File: src/rtl/sync_event_arbiter.sv
// Collects rising edges from asynchronous event lines and presents them one at
// a time on a valid/ready port, using round-robin order and sticky overflow flags.
module sync_event_arbiter #(
    parameter int NUM_CH      = 4,
    parameter int SYNC_STAGES = 2,
    localparam int CH_W       = (NUM_CH > 1) ? $clog2(NUM_CH) : 1
) (
    input  logic              clk,
    input  logic              rst,
    input  logic [NUM_CH-1:0] sig_in,
    input  logic              evt_ready,
    input  logic              clr_ovf,
    output logic              evt_valid,
    output logic [CH_W-1:0]   evt_ch,
    output logic [NUM_CH-1:0] pend,
    output logic [NUM_CH-1:0] ovf_flag
);

    logic [NUM_CH-1:0] sync_reg [SYNC_STAGES];
    logic [NUM_CH-1:0] hist_reg;
    logic [NUM_CH-1:0] pend_reg;
    logic [NUM_CH-1:0] ovf_reg;
    logic              evt_valid_reg;
    logic [CH_W-1:0]   evt_ch_reg;
    logic [CH_W-1:0]   last_gnt_reg;

    logic [NUM_CH-1:0] edge_det;
    logic [NUM_CH-1:0] gnt_onehot;
    logic [NUM_CH-1:0] pend_next;
    logic [NUM_CH-1:0] ovf_next;
    logic [CH_W-1:0]   gnt_idx;
    logic [CH_W-1:0]   cand_idx;
    logic              gnt_found;
    logic              slot_free;
    logic              grant;

    // Plain flop chain: the first stage is the only consumer of sig_in.
    always_ff @(posedge clk or posedge rst) begin
        if (rst) begin
            for (int s = 0; s < SYNC_STAGES; s++) begin
                sync_reg[s] <= '0;
            end
        end else begin
            sync_reg[0] <= sig_in;
            for (int s = 1; s < SYNC_STAGES; s++) begin
                sync_reg[s] <= sync_reg[s-1];
            end
        end
    end

    assign slot_free = ~evt_valid_reg | evt_ready;
    assign grant     = slot_free & gnt_found;

    genvar gi;
    generate
        for (gi = 0; gi < NUM_CH; gi++) begin : g_ch
            assign edge_det[gi]   = sync_reg[SYNC_STAGES-1][gi] & ~hist_reg[gi];
            assign gnt_onehot[gi] = grant && (gnt_idx == CH_W'(gi));
        end
    endgenerate

    // Round-robin search starting just after the previous winner.
    always_comb begin
        gnt_idx   = '0;
        gnt_found = 1'b0;
        cand_idx  = '0;
        for (int k = 1; k <= NUM_CH; k++) begin
            cand_idx = CH_W'((int'(last_gnt_reg) + k) % NUM_CH);
            if (!gnt_found && pend_reg[cand_idx]) begin
                gnt_found = 1'b1;
                gnt_idx   = cand_idx;
            end
        end
    end

    // A new edge beats both the grant clear and the overflow clear.
    assign pend_next = (pend_reg & ~gnt_onehot) | edge_det;
    assign ovf_next  = (clr_ovf ? '0 : ovf_reg) | (edge_det & pend_reg & ~gnt_onehot);

    always_ff @(posedge clk or posedge rst) begin
        if (rst) begin
            hist_reg      <= '0;
            pend_reg      <= '0;
            ovf_reg       <= '0;
            evt_valid_reg <= 1'b0;
            evt_ch_reg    <= '0;
            last_gnt_reg  <= CH_W'(NUM_CH - 1);
        end else begin
            hist_reg <= sync_reg[SYNC_STAGES-1];
            pend_reg <= pend_next;
            ovf_reg  <= ovf_next;
            if (slot_free) begin
                if (grant) begin
                    evt_valid_reg <= 1'b1;
                    evt_ch_reg    <= gnt_idx;
                    last_gnt_reg  <= gnt_idx;
                end else begin
                    evt_valid_reg <= 1'b0;
                end
            end
        end
    end

    assign evt_valid = evt_valid_reg;
    assign evt_ch    = evt_ch_reg;
    assign pend      = pend_reg;
    assign ovf_flag  = ovf_reg;

endmodule

File: config.mk
export PLATFORM = asap7
export DESIGN_NAME = sync_event_arbiter
export DESIGN_NICKNAME = d
export VERILOG_FILES = /design/src/rtl/sync_event_arbiter.sv
export SDC_FILE = /design/constraint.sdc
export NUM_CORES = 1
export LEC_CHECK = 0
export ABC_AREA = 1
export BUFFER_PORTS_ARGS = -buffer_cell BUFx2_ASAP7_75t_R
export CORE_ASPECT_RATIO = 0.5
export CORE_MARGIN = 1.5
export CORE_UTILIZATION = 49
export CORNER = BC
export CTS_CLUSTER_SIZE = 24
export DETAILED_ROUTE_END_ITERATION = 6
export PLACE_DENSITY_LB_ADDON = 0.2
export SYNTH_ARGS = -nofsm -noshare
export SYNTH_HDL_FRONTEND = slang
export SYNTH_SLANG_ARGS = --single-unit
File: constraint.sdc
# times in ps, capacitances in fF
create_clock -name clk -period 270 [get_ports clk]
set_clock_uncertainty 15 [all_clocks]
set_input_delay 27 -clock clk [delete_from_list [all_inputs] [get_ports clk]]
set_output_delay 27 -clock clk [all_outputs]
set_load 0.5 [all_outputs]
Word level (Yosys, flattened, before mapping)

Index checks and enable logic that the tools add are counted.

Input port bits: 8
Bits in registers: 25
Word-level logic and storage cells: 66
Output and inout port bits: 11

$lt $le $gt $ge: 4
Multiplexer cells: 18
Bitwise logic cells: 17
Add/sub/neg operators: 4
Equal/unequal tests: 3
Reduce and logical (&&, ||, !) cells: 12

Operators with widths:

| cell                | number |
|---|---|
| $and 4x4->4         | 3 |
| $lt 2x3->1 const B  | 4 |
| $mux 1              | 9 |
| $bmux 1 s2          | 4 |
| $mux 2              | 4 |
| $or 4x4->4          | 2 |
| $logic_and 1x1->1   | 7 |
| $and 1x1->1         | 5 |
| $not 1->1           | 5 |
| $add 2x1->2 const B | 2 |
| $add 2x2->2 const B | 2 |
| $eq 2x2->1 const B  | 2 |
| $mux 4              | 1 |
| $not 4->4           | 1 |
| $logic_not 1->1     | 3 |
| $eq 2x1->1 const B  | 1 |
| $logic_not 2->1     | 1 |
| $reduce_and 2->1    | 1 |
| $or 1x1->1          | 1 |

Longest topological paths before layout

Word-level depth: 18
Gate-level depth with buffers: 11
Mapped depth without buffers: 11

Worst setup path before layout

No wires, ideal clock.

Path kind: flip-flop to flip-flop
From: reg last_gnt_reg[0]
To: reg pend_reg[2] (netlist: pend[2])
Arrival time: 206.7 ps
Setup time: 15.0 ps
Stages on the path, launching flop included: 12
Buffers on the path: 0
Period minus slack after synthesis: 236.7 ps
Setup slack: 33.3 ps
Required time: 240.0 ps
Cells stage by stage: DFFASRHQNx1 INVx5 NOR2x1 NOR2x2 NAND2x2 INVx2 NOR2x1 NAND3x1 INVx1 NOR2x2 OAI21x1 NAND2x1

Longest elaborated chain between the ends: 18
Elaborated cells between the ends (all ways): 32
Classes of those cells: add/sub (4); eq/ne (1); mux (16); bitwise (4); reduce/logical (7)

Ends and longest elaborated chain:

| element                                   | RTL line | source |
|---|---|---|
| from (decl)                               | 25       | `logic [CH_W-1:0] last_gnt_reg;` |
| from (signal assigned)                    | 87       | `last_gnt_reg <= CH_W'(NUM_CH - 1);` |
| from (signal assigned)                    | 96       | `last_gnt_reg <= gnt_idx;` |
| $add 2x1->2                               | 68       | `cand_idx = CH_W'((int'(last_gnt_reg) + k) % NUM_CH);` |
| $bmux 1 s2                                | 69       | `if (!gnt_found && pend_reg[cand_idx]) begin` |
| $mux 1 (not written as such)              | 69       |  |
| $mux 1                                    | 69       |  |
| $logic_not 1->1                           | 69       |  |
| $logic_and 1x1->1                         | 69       |  |
| $mux 1                                    | 69       |  |
| $logic_not 1->1                           | 69       |  |
| [... 3 more ...]                          | -        |  |
| $logic_and 1x1->1                         | 69       |  |
| $mux 2 or $mux 1 (tied branches)          | 69       |  |
| $eq 2x2->1 or $and 1x1->1 (tied branches) | 58, 52   |  |
| $logic_and 1x1->1 *                       | 58       | `assign gnt_onehot[gi] = grant && (gnt_idx == CH_W'(gi));` |
| $not 4->4 *                               | 77       | `assign pend_next = (pend_reg & ~gnt_onehot) \| edge_det;` |
| $and 4x4->4 *                             | 77       |  |
| $or 4x4->4 *                              | 77       |  |
| net pend_next[2]                          | 29       | `logic [NUM_CH-1:0] pend_next;` |
| to (signal assigned)                      | 90       | `pend_reg <= pend_next;` |
| to (decl)                                 | 21       | `logic [NUM_CH-1:0] pend_reg;` |

The timed path passes the listed nets; every way through them passes the cells marked *. The select of a mux whose other input is x is not followed.
A chain may end at the register's enable or synchronous reset.

Worst setup path after layout

From: reg last_gnt_reg[0]
To: reg ovf_reg[3] (netlist: ovf_flag[3])

Longest elaborated chain between the ends: 18
Elaborated cells between the ends (all ways): 32
Classes of those cells: add/sub (4); eq/ne (1); mux (16); bitwise (4); reduce/logical (7)

Ends and longest elaborated chain:

| element                                   | RTL line | source |
|---|---|---|
| $add 2x1->2                               | 68       |  |
| $bmux 1 s2                                | 69       |  |
| $mux 1 (not written as such)              | 69       |  |
| $mux 1                                    | 69       |  |
| $logic_not 1->1                           | 69       |  |
| $logic_and 1x1->1                         | 69       |  |
| $mux 1                                    | 69       |  |
| $logic_not 1->1                           | 69       |  |
| [... 3 more ...]                          | -        |  |
| $logic_and 1x1->1                         | 69       |  |
| $mux 2 or $mux 1 (tied branches)          | 69       |  |
| $eq 2x2->1 or $and 1x1->1 (tied branches) | 58, 52   |  |
| $logic_and 1x1->1 *                       | 58       |  |
| $not 4->4 *                               | 78       | `assign ovf_next = (clr_ovf ? '0 : ovf_reg) \| (edge_det & pend_reg & ~gnt_onehot);` |
| $and 4x4->4 *                             | 78       |  |
| $or 4x4->4 *                              | 78       |  |
| net ovf_next[3]                           | 30       | `logic [NUM_CH-1:0] ovf_next;` |
| to (signal assigned)                      | 91       | `ovf_reg <= ovf_next;` |
| to (decl)                                 | 22       | `logic [NUM_CH-1:0] ovf_reg;` |

Marked as above.

==> qor.yml <==
global_routing:
  busiest_layer: "M2"
  grt_pass1_vias: 1329
  grt_use_total_pct: 4.75
  grt_pass1_wl_um: 585
  grt_use_m3_pct: 8.88
  grt_overflow: 0
  grt_max_degree: 21
  grt_use_m4_pct: 2.33
  m2_usage_pct: 11.0
logic_synthesis:
  syn_avg_cell_area_sq_um: 0.144
  synth_cell_types: 21
  syn_inst: 147
  ys_warn_count: 1
  synth-seq-cells: 25
  synth.yosys.seq_area_share_pct: 44.8
  synthesis.area_sq_um: 21.2
finish:
  drive_above_1_share_pct: 28.4
  stdcell_count: 243
  seq_area_sq_um: 9.48
  syn2layout_area_growth_pct: 23.1
  layout_commonest_cell: "BUFx2"
  final_cell_mix: "BUFx2, NAND2x1, INVx1"
  fin_area_sq_um: 26.0
  multiInputGateArea_sq_um: 9.87
  diodes: 0
  layout.nets: 220
  fillers: 203
  largest_reg_flops: 8
clocking:
  cts_tree: "done"
  cts_root_buffer: "BUFx2"
  h-tree-depth: 1
  clock_path_buffers: 2
  cts.reportedPaths.clkPinSlew_ps: 32
  cts_buffers: 3
  clock_sinks: 25
  cts_resized: 0
  insertion_delay_ps: 38
worst_setup_path:
  start_kind: "flop"
  cp_max_fo: 6
  path_class: "reg -> reg"
  critPathBufInv: 3
  timing.rr.start: "last_gnt_reg[0]$_DFFE_PP1P_"
  crit_family: "simple AND/OR/NAND/NOR gates"
  cp_data_required_time_ps: 280
  slowest_delay_ps: 47
  crit_arrival_ps: 261
  cp_slowest_cell: "DFFASRHQNx1"
  crit_chain: "BUFx6f > BUFx3 > NAND2x2 > AOI21x1 > NOR2x1 > NOR2x1 > NAND3x1 > INVx1 > NOR2x2 > OAI21x1 > NAND2x1"
  crit_path_start: "last_gnt_reg[0]$_DFFE_PP1P_"
  crit_path_frequent_cell: "NOR2x1"
  worst_setup_path_end_kind: "flop"
timing:
  max-slew-margin-rel_pct: 61.1
  setup_tns_ps: 0
  setup_viol: 0
  worstMarginPinSlew_ps: 125
  finalHoldViolCount: 0
  fmax_mhz: 3990
  slew_viol_final: 0
  post-route-period-util_pct: 92.9
  min_period_ps: 251
  rsz0062_at_grt: "false"
job:
  maxCapViolCount: 0
drt:
  wire_per_inst_um: 1.43
  dr_total_vias: 1387
  drc: 0
  drt_first_iter_violations: 28
  wl_um: 347
  ant_nets: 0
  viasPerCell: 5.71
  firstDrtPassIters: 3
pwr:
  total_power_mw: 0.876
  p_per_area_mw_per_mm2: 33600
  power_leakage_nw: 12.5
  ir_worst_vdd_uv: 6770
die:
  dieArea_sq_um: 94.0
  io-pin-count: 19
  die_h_um: 7.65
  num_rows: 16
  initial_core_util_pct: 53.0
  coreArea_sq_um: 39.9
  die_w_um: 12.3
place:
  placed_cell_area_sq_um: 24.5
  dp_cells: 223
  place_congestion: 0.527
  post-dp-hpwl_um: 276
  portBuffers: 18
min_path:
  hp-start: "evt_ready"
  hold_path.class: "in -> reg"
outcome:
  status: "finished clean"
==> tightest hold or removal path: stages <==
cell and delay (ps):
BUFx2 10, BUFx2 11, INVx1 7, AO21x1 15
==> path summary, 6_finish.rpt <==
path	slack, ps	cells past startpoint	to
max in group asynchronous	168	4	evt_valid$_DFFE_PP0P_
worst max-delay path	19	11	ovf_flag[3]$_DFF_PP0_
worst min-delay path	2	4	evt_valid$_DFFE_PP0P_
min in group asynchronous	10	3	sync_reg[7]$_DFF_PP0_
worst min register to register	17	1	sync_reg[0]$_DFF_PP0_
worst max register to register	19	11	ovf_flag[3]$_DFF_PP0_
==> per-stage QoR <==
stage                     utilization (%)  hold slack, ps  setup slack (ps)
after floorplan                         -            2.03              33.3
after global placement               61.4            13.0              14.3
after detailed placement             61.4            13.1              12.8
after CTS                            64.9            1.66              7.01
after global routing                 65.3            1.82              12.6
final                                65.3            2.02              19.2
==> cells in the mapped netlist <==
| cell | number | area, sq um |
|---|---|---|
| NOR2x2 | 5 | 0.729 |
| NAND3x1 | 3 | 0.481 |
| TIEHIx1 | 1 | 0.0437 |
| XNOR2x2 | 1 | 0.160 |
| NOR2x1 | 13 | 1.14 |
| OAI21x1 | 17 | 1.98 |
| NAND2x2 | 3 | 0.437 |
| AOI21x1 | 5 | 0.583 |
| BUFx2 | 2 | 0.146 |
| BUFx12f | 1 | 0.262 |
| NAND3x2 | 2 | 0.583 |
| AND3x1 | 1 | 0.0875 |
| INVx5 | 1 | 0.102 |
| NAND2x1 | 32 | 2.80 |
| XOR2x2 | 1 | 0.160 |
| AOI22x1 | 3 | 0.437 |
| OA21x2 | 2 | 0.204 |
| INVx2 | 2 | 0.117 |
| DFFASRHQNx1 | 25 | 9.48 |
| AO21x1 | 1 | 0.0875 |
| INVx1 | 26 | 1.14 |
==> timing repair <==
item | CTS | global route
hold buffers | 15 | 0
endpoints found under the setup margin | 0 | 4
setup buffers | 0 | 1
hold endpoints to repair | 23 | 0
==> layer usage <==
metal  routed length [um]  up-vias
M1                      -      545
M2                    146      769
M3                    158       62
M4                     33       11
M5                      9        0
M6                      0        0
M7                      0        -
==> kinds of logic (layout without fill, tap and decap cells) <==
group                     Yosys count  in the layout  synth area share, %
buffers and inverters              32             72                 8.34
DFF                                25             25                 44.8
and+or+nand+nor                    59             59                 29.6
other                               1             25                0.207
xor gates and xnor gates            2              2                 1.52
AOI/OAI and AO/OA                  28             28                 15.6
==> cell type report <==
cell class,instances,share of cell area (%)
Clock inverter,1,0.392
Multi-Input combinational cell,89,37.9
Inverter,29,5.21
Sequential cell,25,36.4
Clock buffer,3,0.840
Tap cell,32,3.58
Timing Repair Buffer,39,11.5
Tie cell,25,4.20
==> power breakdown <==
part / total (mW) / switching, mW / internal, mW
clock network: 0.0646 / 0.0458 / 0.0187
logic: 0.596 / 0.381 / 0.214
registers: 0.215 / 0.0382 / 0.177
(Power assumes the default switching activity.)
